[src/rtl/lap_recorder.sv]
// rtl/lap_recorder.sv - stopwatch lap memory with live/review display selection
//
// Stores up to DEPTH lap times as 16-bit words {min, st, su, ten}, in arrival
// order with slot 0 as the oldest. A two-state machine (LIVE/REVIEW) chooses
// whether the display sees the live digits or a stored lap.
//
// Ports:
//   clock                  rising-edge system clock
//   reset                  synchronous active-high reset
//   lap_pulse              one-cycle capture request (only while running)
//   recall_pulse           one-cycle review step request
//   clear_pulse            one-cycle clear request, beats lap/recall
//   running                stopwatch running flag
//   live_min/st/su/ten     live BCD digits
//   out_min/st/su/ten      registered digits to the display mux
//   showing_lap            1 while a stored lap is on out_*
//   lap_index              slot being reviewed (0 = oldest)
//   lap_count              number of valid stored laps
//   full                   lap_count == DEPTH
//   overflow               sticky: a lap was dropped because storage was full
module lap_recorder #(
  parameter int DEPTH = 4
) (
  input  logic       clock,
  input  logic       reset,
  input  logic       lap_pulse,
  input  logic       recall_pulse,
  input  logic       clear_pulse,
  input  logic       running,
  input  logic [3:0] live_min,
  input  logic [3:0] live_st,
  input  logic [3:0] live_su,
  input  logic [3:0] live_ten,
  output logic [3:0] out_min,
  output logic [3:0] out_st,
  output logic [3:0] out_su,
  output logic [3:0] out_ten,
  output logic       showing_lap,
  output logic [2:0] lap_index,
  output logic [3:0] lap_count,
  output logic       full,
  output logic       overflow
);

  localparam logic ST_LIVE   = 1'b0;
  localparam logic ST_REVIEW = 1'b1;
  localparam logic [3:0] DEPTH_L = 4'(DEPTH);

  logic        state;
  // Sized for the largest legal DEPTH so the 3-bit slot index always fits;
  // only the first DEPTH entries are ever written.
  logic [15:0] slots [8];
  logic [15:0] live_word;
  logic [15:0] out_word;
  logic        lap_req;
  logic        capture_ok;
  logic        last_lap;

  assign live_word  = {live_min, live_st, live_su, live_ten};
  assign lap_req    = lap_pulse && running;
  assign capture_ok = lap_req && (lap_count < DEPTH_L);
  // Uses lap_count before any same-cycle capture lands.
  assign last_lap   = ({1'b0, lap_index} == (lap_count - 4'd1));
  assign full       = (lap_count == DEPTH_L);

  always_ff @(posedge clock) begin
    if (reset || clear_pulse) begin
      state     <= ST_LIVE;
      lap_count <= 4'd0;
      lap_index <= 3'd0;
      overflow  <= 1'b0;
    end else begin
      if (capture_ok) begin
        lap_count <= lap_count + 4'd1;
      end else if (lap_req) begin
        overflow <= 1'b1;
      end

      if (recall_pulse) begin
        if (state == ST_LIVE) begin
          if (lap_count != 4'd0) begin
            state     <= ST_REVIEW;
            lap_index <= 3'd0;
          end
        end else if (last_lap) begin
          state     <= ST_LIVE;
          lap_index <= 3'd0;
        end else begin
          lap_index <= lap_index + 3'd1;
        end
      end
    end
  end

  // Slot contents survive reset and clear; lap_count alone defines validity.
  always_ff @(posedge clock) begin
    if (!reset && !clear_pulse && capture_ok) begin
      slots[lap_count[2:0]] <= live_word;
    end
  end

  // Display stage follows the registered state, so a new review slot appears
  // one cycle after the state/index change and showing_lap stays aligned.
  always_ff @(posedge clock) begin
    if (reset) begin
      out_word    <= 16'h0000;
      showing_lap <= 1'b0;
    end else begin
      showing_lap <= (state == ST_REVIEW);
      out_word    <= (state == ST_REVIEW) ? slots[lap_index] : live_word;
    end
  end

  assign out_min = out_word[15:12];
  assign out_st  = out_word[11:8];
  assign out_su  = out_word[7:4];
  assign out_ten = out_word[3:0];

endmodule

[config.mk]
export PLATFORM = ihp-sg13g2
export DESIGN_NAME = lap_recorder
export DESIGN_NICKNAME = d
export VERILOG_FILES = /design/src/rtl/lap_recorder.sv
export SDC_FILE = /design/constraint.sdc
export NUM_CORES = 1
export LEC_CHECK = 0
export CAP_MARGIN = 25
export CORE_AREA = 18 18 157 160
export CTS_CLUSTER_SIZE = 7
export DETAILED_ROUTE_END_ITERATION = 7
export DIE_AREA = 0 0 175 178
export DONT_BUFFER_PORTS = 1
export GPL_ROUTABILITY_DRIVEN = 0
export GPL_TIMING_DRIVEN = 0
export SLEW_MARGIN = 5
export SYNTH_ARGS = -nofsm -noshare
export SYNTH_HDL_FRONTEND = slang
export SYNTH_SLANG_ARGS = --single-unit
[constraint.sdc]
create_clock -name clock -period 1.7 [get_ports clock]
set_input_delay 0.085 -clock clock [delete_from_list [all_inputs] [get_ports clock]]
set_output_delay 0.085 -clock clock [all_outputs]
set_load 0.005 [all_outputs]
## Word-level counts from Yosys, hierarchy flattened

Memories as Yosys holds them, arrays and structs flattened. A register that Yosys moved wholly into a read port is not among the register bits.
Index checks and enable logic that the tools add are counted.

- Bits in writable memories: 128
- Logic and storage cells: 36
- Memories: 1
- Register bits: 26

- Bitwise gates (word level): 1
- Add/subtract/negate cells: 3
- Reductions and logical operators: 11
- Equal/unequal tests: 2
- Order comparisons: 1
- Multiplexer cells: 11

Memory list:

| memory | words | bits a word | read ports | clocked after memory_dff | write ports | RTL line | text |
|---|---|---|---|---|---|---|---|
| slots | 8 | 16 | 1 | 1 | 1 | 52 | `logic [15:0] slots [8];` |

Operator list:

| kind | count |
|---|---|
| $mux 16 | 1 |
| $mux 3 | 5 |
| $mux 1 | 5 |
| $add 4x1->4 const B | 1 |
| $eq 3x4->1 | 1 |
| $eq 4x3->1 const B | 1 |
| $logic_and 1x1->1 | 4 |
| $lt 4x3->1 const B | 1 |
| $reduce_and 2->1 | 2 |
| $reduce_bool 4->1 | 1 |
| $sub 4x1->4 const B | 1 |
| $add 3x1->3 const B | 1 |
| $logic_not 1->1 | 2 |
| $reduce_bool 2->1 | 1 |
| $logic_or 1x1->1 | 1 |
| $not 1->1 | 1 |

## Longest topological paths before layout

Gate-level depths: netlist of run 1.

- Depth in word-level cells: 6
- Gate-level depth with buffers: 8
- Gate-level depth less buffers: 6

## Least setup slack after synthesis of run 1

OpenSTA, ideal clock, no wires.

- Path type: register -> register
- Start point: reg lap_count[2]
- End point: mem slots[3][10]
- Required time: 1.578 ns
- Setup slack: 0.626 ns
- Path buffers: 2
- Library setup time: 0.122 ns
- Data arrival time: 0.953 ns
- Cell stages (with the launch flop): 8
- Cells stage by stage: dfrbpq_1 -> nor3_2 -> nand2_2 -> inv_2 -> and3_1 -> buf_8 -> buf_16 -> mux2_1

- Word-level cells in the longest chain between the ends: 5

RTL lines:

| what | RTL line | text |
|---|---|---|
| start, declared | 40 | `output logic [3:0] lap_count,` |
| start signal, assigned | 74 | `lap_count <= lap_count + 4'd1;` |
| $lt 4x3->1 | 61 | `assign capture_ok = lap_req && (lap_count < DEPTH_L);` |
| $logic_and 1x1->1 | 61 |  |
| $logic_and 1x1->1 | 97 | `if (!reset && !clear_pulse && capture_ok) begin` |
| $mux 1 | 97 |  |
| $mux 1 (not written as such) | 98 | `slots[lap_count[2:0]] <= live_word;` |
| end, declared | 52 |  |

Several ways; a longest one is shown, not always the timed one.

## Worst setup path in the final report of run 1

- Start point: reg state
- End point: reg out_word[2]

- Word-level cells in the longest chain between the ends: 1

RTL lines:

| what | RTL line | text |
|---|---|---|
| start, declared | 49 | `logic state;` |
| start signal, assigned | 68 | `state <= ST_LIVE;` |
| start signal, assigned | 82 | `state <= ST_REVIEW;` |
| start signal, assigned | 86 | `state <= ST_LIVE;` |
| $mux 16 | 110 | `out_word <= (state == ST_REVIEW) ? slots[lap_index] : live_word;` |
| end signal, assigned | 110 |  |
| end, declared | 54 | `logic [15:0] out_word;` |

Every way passes these cells.
A chain may end at the register's enable or synchronous reset.

==> metrics.md, run 1 <==
| Metric | Value |
|---|---|
| Cell-internal power | `0.004739 W` |
| RR Startpoint | `state$_SDFFE_PP0P_` |
| Synthesis-stage register bit count | `93` |
| Final period utilization | `90.67%` |
| Post-synth top area cell | `dfrbpq_1` |
| Die Y | `178 um` |
| CP arrival | `1700 ps` |
| Metal2 Wirelength | `6204 um` |
| Power share of the clock group | `37.3%` |
| Synth cell types | `34` |
| First-pass GRT wire length | `19070 um` |
| Worst hold path class | `in -> reg` |
| Max-cap check violation count | `0` |
| Sequential power share | `57.8%` |
| Fin Hold WS | `86.59 ps` |
| Initial antenna violation count | `0` |
| Routed Metal4 length | `74 um` |
| Io pins | `48` |
| Slew Limit Fails | `0` |
| Hpwl dp | `9038 um` |
| CTS Sinks | `93` |
| Share of layout cells above drive strength 1 | `9.049%` |
| Critical-path top delay cell | `nor2_2` |
| Count leader, synth | `dfrbpq_1` |
| DR DRC count | `0` |
| Clk buf depth | `2` |
| Post-route ant nets | `0` |
| Fmax | `648.8 MHz` |
| Pwr Density | `588.2 nW/um^2` |
| Synth area leaders | `dfrbpq_1, mux2_1, mux4_1, nor2_1, a22oi_1` |
| Ant diodes | `0` |
| Status | `finished with violations` |
| Avg Inst Size Synth | `26.44 um^2` |
| Sw frac | `14.37%` |
| Violated checks | `fanout limit` |
| Critical path fanouts, max | `8` |
| Worst setup margin | `158.6 ps` |
| Worst-path clk slew | `30 ps` |
| Tot Pwr | `0.005535 W` |
| CTS tree | `built` |
| Yosys warning count | `3` |
| DP Cell Count | `390` |
| Synth top area share | `60.47%` |
| Count of input and output buffers | `0` |
| Gr usage total | `5.654%` |
| Mapped Cells | `285` |
| Area of the core | `19400 um^2` |
| Post CTS Setup Buffer Count | `0` |
| CTS H-tree depth | `4` |
| Fin cells | `431` |
| VDD IR max | `0.004742 V` |
| Filler cell count | `1050` |
| Root Driver | `buf_8` |
| Comb pwr share | `4.9%` |
| Startpoint type of the worst setup path | `flop` |
| Inserted Clock Buffers | `17` |
| Hold Path Stages | `3` |
| CP Class | `reg -> reg` |
| R2R depth | `7` |
| Placed Area | `8297 um^2` |
| Pre-CTS setup slack | `-10.84 ps` |
| # rows | `37` |
| Vias | `2398` |
| Fin crit period | `1541 ps` |
| Max stage delay on crit path | `230 ps` |
| Clock latency on the worst-skew pair | `300 ps` |
| Largest net degree at the start of global routing | `17` |
| Starting density of the core | `38.84%` |
| Vias in the first global route | `2679` |
| RSZ-0062 raised after global routing | `false` |
| Synth top cells by count | `dfrbpq_1, mux2_1, nor2_1` |
| Psw | `0.0007956 W` |
| Die area | `31150 um^2` |
| DR WL Metal3 | `5925 um` |
| Critical Path RT | `1860 ps` |
| Hold Crit Start | `clear_pulse` |
| DRT iter0 DRCs | `93` |
| Register area share after synthesis | `60.47%` |
| Grt ovf | `0` |
| Die X-Extent | `175 um` |
| Nets | `452` |
| Clk_skew | `7.443 ps` |
| Post-detailed-routing wire length | `12200 um` |
| Predominant post-synthesis flop cell | `dfrbpq_1` |
| DRT Pass-1 Iters | `4` |
| Static Leak | `691.7 nW` |
| Max-slew headroom | `81.87%` |
| Worst Max-Slew Pin Slew | `454.6 ps` |
| Max-fanout violation count | `1` |
| Vias/cell | `5.564` |
| Post-synthesis cell area | `7535 um^2` |
| Post-layout instance area | `9411 um^2` |
| Final hold violation count | `0` |
| Wirelength per Cell | `28.32 um` |
| Crit. End Element | `flop` |
| CP cell instances | `inv_1, buf_1, nor2_2, buf_2, buf_1, a22oi_1, nor2_1` |
| Final setup fails | `0` |
| Most frequent cell on the critical path | `buf_1` |
| Setup crit start | `state$_SDFFE_PP0P_` |
| Area delta synth->final | `24.90%` |
| Tap cells | `0` |
[power groups by stage]
stage               sequential (W)  clock [W]  combinational (W)
floorplan                  0.00321          0           0.000200
global placement           0.00322          0           0.000219
detailed placement         0.00323          0           0.000225
CTS                        0.00320    0.00211           0.000271
global route               0.00321    0.00218           0.000298
finish                     0.00320    0.00206           0.000272
[cell type report]
cell class,instances,area (um^2),share of cell area (%)
Clock inverter,3,16.33,0.1735
Tie cell,93,675.0,7.172
Inverter,5,29.03,0.3085
Timing Repair Buffer,34,439.1,4.666
Multi-Input combinational cell,168,2625,27.90
Clock buffer,17,749.3,7.962
Sequential cell,93,4556,48.41
Buffer,18,321.1,3.412
[flip-flops by register name, indices dropped and copies added (netlist names), named ones only]
register / flops
lap_index: 3
slots: 64
state: 1
out_word: 16
overflow: 1
showing_lap: 1
lap_count: 4
[worst paths after layout]
path / slack, ps / endpoint
min: 90 / lap_index[1]$_SDFFE_PP0P_
max: 160 / out_word[2]$_SDFF_PP0_
max reg2reg: 160 / out_word[2]$_SDFF_PP0_
min reg2reg: 320 / slots[1][10]$_DFFE_PP_
[per-stage QoR]
step | TNS (ps) | utilization [%]
6_report | 0 | 48.51
5_1_grt | 0 | 48.51
4_1_cts | 0 | 48.50
3_5_place_dp | -10.84 | 42.77
3_3_place_gp | 0 | 42.28
2_1_floorplan | 0 | -
[layer usage]
layer	GRT usage (%)	vias up	part of all wire (%)
Metal1	-	1321	-
Metal2	13.37	1065	51
Metal3	9.681	12	49
Metal4	0	0	0.61
Metal5	0	-	0
[placed cells by master (no fill, tap or decap), types with 2 or more instances in the layout]
master / n
a21o_1: 3
a21oi_1: 6
a22oi_1: 16
and3_1: 2
buf_1: 15
buf_16: 18
buf_2: 4
buf_4: 6
buf_8: 5
dfrbpq_1: 93
dlygate4sd3_1: 21
inv_1: 7
mux2_1: 63
mux4_1: 16
nand2_1: 5
nand2_2: 2
nand2b_1: 4
nand3b_1: 2
nor2_1: 29
o21ai_1: 2
or3_1: 2
tiehi: 93
xnor2_1: 3
xor2_1: 2
[cell families (layout without fill, tap and decap cells)]
group	after synthesis	after routing	share of synthesized area (%)
DFF	93	93	60.47
muxes	80	80	23.53
and+or+nand+nor	55	55	6.333
AOI/OAI and AO/OA	28	28	3.965
buffers and inverters	23	77	4.648
xor gates and xnor gates	5	5	0.9632
other	1	93	0.09632
[critical path: cells and delay by family, from the launching register on]
| kind | cells | cell delay [ps] |
|---|---|---|
| AOI/OAI and AO/OA | 1 | 120 |
| buffers and inverters | 4 | 730 |
| and+or+nand+nor | 2 | 340 |
| DFF | 1 | 220 |
[repair_timing]
action	4_1_cts	5_1_grt
gates resized for setup	1	1
hold endpoints to repair	89	0
endpoints found under the setup margin	1	8
hold buffers	21	0
No activity file was read; power rests on OpenSTA's default activity.
==> inputs of run 2 (changes only) <==
--- a/config.mk
+++ b/config.mk
@@ -5,11 +5,12 @@
 export SDC_FILE = /design/constraint.sdc
 export NUM_CORES = 1
 export LEC_CHECK = 0
+export ABC_AREA = 1
 export CAP_MARGIN = 25
-export CORE_AREA = 18 18 157 160
+export CORE_AREA = 18 18 162 165
 export CTS_CLUSTER_SIZE = 7
 export DETAILED_ROUTE_END_ITERATION = 7
-export DIE_AREA = 0 0 175 178
+export DIE_AREA = 0 0 180 183
 export DONT_BUFFER_PORTS = 1
 export GPL_ROUTABILITY_DRIVEN = 0
 export GPL_TIMING_DRIVEN = 0
==> run 2 against run 1 <==
  * The run still ends with fanout limit unresolved
  * Routed wire length grew 40%
  * Total power grew 1.4%
  * Count of clock-buffer cells in the layout unchanged
  * Sequential cell count unchanged
  * Final cell count up 50%
  * Clock skew fell by 1.9 ps
  * Largest cell class unchanged
  * Hold slack got worse by 46 ps
  * Via count is 48% higher
  * Core utilization grew 0.60 points
==> metrics.md, run 2 <==
| Metric | Value |
|---|---|
| Status | `finished with violations` |
| Violated checks | `fanout limit` |
| Max-slew headroom | `87.04%` |
| Critical path fanouts, max | `8` |
| Root Driver | `buf_8` |
| Hpwl dp | `13250 um` |
| Fin crit period | `1504 ps` |
| Simple-Gate Fraction of Synth Area | `18.52%` |
| Synth cell types | `23` |
| Static Leak | `713.3 nW` |
| VDD IR max | `0.01163 V` |
| DP Cell Count | `606` |
| Startpoint type of the worst setup path | `flop` |
| Final hold violation count | `0` |
| Worst hold path class | `in -> reg` |
| Avg Inst Size Synth | `16.69 um^2` |
| Worst Max-Slew Pin Slew | `325.0 ps` |
| Fmax | `664.8 MHz` |
| Clk buf depth | `2` |
| Vias in the first global route | `3785` |
| # rows | `38` |
| Post-synthesis mux area share | `0%` |
| Share of layout cells above drive strength 1 | `12.50%` |
| Sw frac | `15.94%` |
| Vias | `3549` |
| Synthesis-stage register bit count | `93` |
| First-pass GRT wire length | `26700 um` |
| Nets | `669` |
| Hold Path Sink | `lap_index[0]$_SDFFE_PP0P_` |
| Count of input and output buffers | `0` |
| DR DRC count | `0` |
| Clk_skew | `5.546 ps` |
| Yosys warning count | `3` |
| XOR/XNOR share of the synthesized area | `0.3565%` |
| Die area | `32940 um^2` |
| Die Y | `183 um` |
| Area of the core | `20620 um^2` |
| Max reg flops | `64` |
| Worst-path clk slew | `30 ps` |
| Ant diodes | `0` |
| Post-synthesis cell area | `8143 um^2` |
| Reg2reg end | `slots[3][11]$_DFFE_PP_` |
| Slew Limit Fails | `0` |
| CTS Sinks | `93` |
| Predominant post-synthesis flop cell | `dfrbpq_1` |
| Hold Crit Start | `recall_pulse` |
| Gr usage total | `7.311%` |
| Pwr Density | `554.1 nW/um^2` |
| Post CTS Setup Buffer Count | `0` |
| Max-cap check violation count | `0` |
| Synth area leaders | `dfrbpq_1, o21ai_1, nand2_1, a21oi_1, nand2b_1` |
| CP arrival | `1660 ps` |
| Fin Setup TNS | `0 ps` |
| Initial antenna violation count | `0` |
| DRT Pass-1 Iters | `4` |
| DRT iter0 DRCs | `172` |
| CTS H-tree depth | `4` |
| Count leader, synth | `dfrbpq_1` |
| Tap cells | `0` |
| Sequential power share | `57.1%` |
| Clock latency on the worst-skew pair | `300 ps` |
| Largest net degree at the start of global routing | `17` |
| Register area share after synthesis | `55.95%` |
| Most frequent cells in the layout | `dfrbpq_1, tiehi, nand2_1` |
| Synth top cells by count | `dfrbpq_1, nand2_1, o21ai_1` |
| CTS tree | `built` |
| Comb pwr share | `6.0%` |
| Fin cells | `648` |
| RSZ-0062 raised after global routing | `false` |
| Reg2reg setup slack | `200 ps` |
| Hold_buf cts | `22` |
| Psw | `0.0008943 W` |
| Area delta synth->final | `24.33%` |
| Cell-internal power | `0.004715 W` |
| Largest family of logic cells by synthesized area | `simple AND/OR/NAND/NOR gates` |
| Wirelength per Cell | `26.41 um` |
| Post-detailed-routing wire length | `17120 um` |
| Compound-Gate Fraction of Synth Area | `17.29%` |
| Vias/cell | `5.477` |
| Critical Path RT | `1850 ps` |
| Synth top area share | `55.95%` |
| Power share of the clock group | `36.8%` |
| Max-fanout violation count | `1` |
| Inserted Clock Buffers | `17` |
| Filler cell count | `1213` |
| Grt ovf | `0` |
| Post-synth top area cell | `dfrbpq_1` |
| RR Startpoint | `lap_count[2]$_SDFFE_PP0P_` |
| Starting density of the core | `39.50%` |
| Hold Path Stages | `4` |
| Io pins | `48` |
| Final setup fails | `0` |
| Mapped Cells | `488` |
| Final period utilization | `88.49%` |
| Die X-Extent | `180 um` |
| Post-route ant nets | `0` |
| Crit. End Element | `flop` |
| CP Class | `reg -> reg` |
| R2R depth | `9` |
| Post-cts sizing count | `0` |
[run 2: changes by cell type after synthesis, sizes merged, moves of 16 or more]
cell,delta
nand3,+22
a21oi,+49
o21ai,+66
inv,+43
mux2,-64
mux4,-16
a22oi,-16
nand2,+76
nand2b,+31
[run 2: through the flow]
stage               power, W  utilization (%)  hold WS (ps)  setup WS, ps  instance area (um^2)
floorplan           0.003450                -         177.7         704.4                  8811
global placement    0.003500            42.74         179.9         468.2                  8811
detailed placement  0.003520            43.65         184.1         33.35                  8999
CTS                 0.005635            49.11         29.17         127.2                 10120
global route        0.005775            49.11         48.47         27.78                 10120
finish              0.005610            49.11         40.49         195.7                 10120
[run 2: how the worst max path moves through the flow]
stage | from | to | cells past startpoint
final | lap_count[2]$_SDFFE_PP0P_ | slots[3][11]$_DFFE_PP_ | 9
after global routing | lap_count[2]$_SDFFE_PP0P_ | slots[3][4]$_DFFE_PP_ | 9
after CTS | lap_count[2]$_SDFFE_PP0P_ | slots[3][11]$_DFFE_PP_ | 9
after detailed placement | reset | slots[3][11]$_DFFE_PP_ | 11
after global placement | lap_count[2]$_SDFFE_PP0P_ | slots[3][6]$_DFFE_PP_ | 8
after floorplan | lap_count[2]$_SDFFE_PP0P_ | slots[3][2]$_DFFE_PP_ | 8
[run 2: cells by family after synthesis]
logic type | after synthesis
AND/OR/NAND/NOR | 176
AO/OA/AOI/OAI | 140
XOR/XNOR | 2
flip-flops | 93
buffers and inverters | 76
other | 1
[run 2: power by group through the flow]
stage / logic [W] / registers, W / clock network, W
floorplan: 0.000243 / 0.00321 / 0
global placement: 0.000279 / 0.00322 / 0
detailed placement: 0.000293 / 0.00323 / 0
CTS: 0.000336 / 0.00320 / 0.00210
global route: 0.000382 / 0.00322 / 0.00218
finish: 0.000339 / 0.00320 / 0.00207
[run 2: final cells by class]
type / count / area, um^2 / area share, %
Multi-Input combinational cell: 318 / 2945 / 29.09
Buffer: 28 / 366.5 / 3.620
Tie cell: 93 / 675.0 / 6.667
Sequential cell: 93 / 4556 / 45.00
Timing Repair Buffer: 48 / 547.9 / 5.412
Clock buffer: 17 / 749.3 / 7.401
Clock inverter: 3 / 16.33 / 0.1613
Inverter: 48 / 268.5 / 2.652
[run 2: metal layers]
layer   routed length [um]  global-route usage (%)
Metal4                 467                  0.2891
Metal5                  82                       0
Metal3                7767                   12.06
Metal2                8800                   17.61
[run 2: critical path: stages, from the launching register on]
cell and delay, ps:
dfrbpq_1 230, nor2_1 150, nand2_2 110, nor2_2 90
inv_2 50, nor2_2 190, buf_8 140, buf_1 260
nand2_2 80, o21ai_1 50
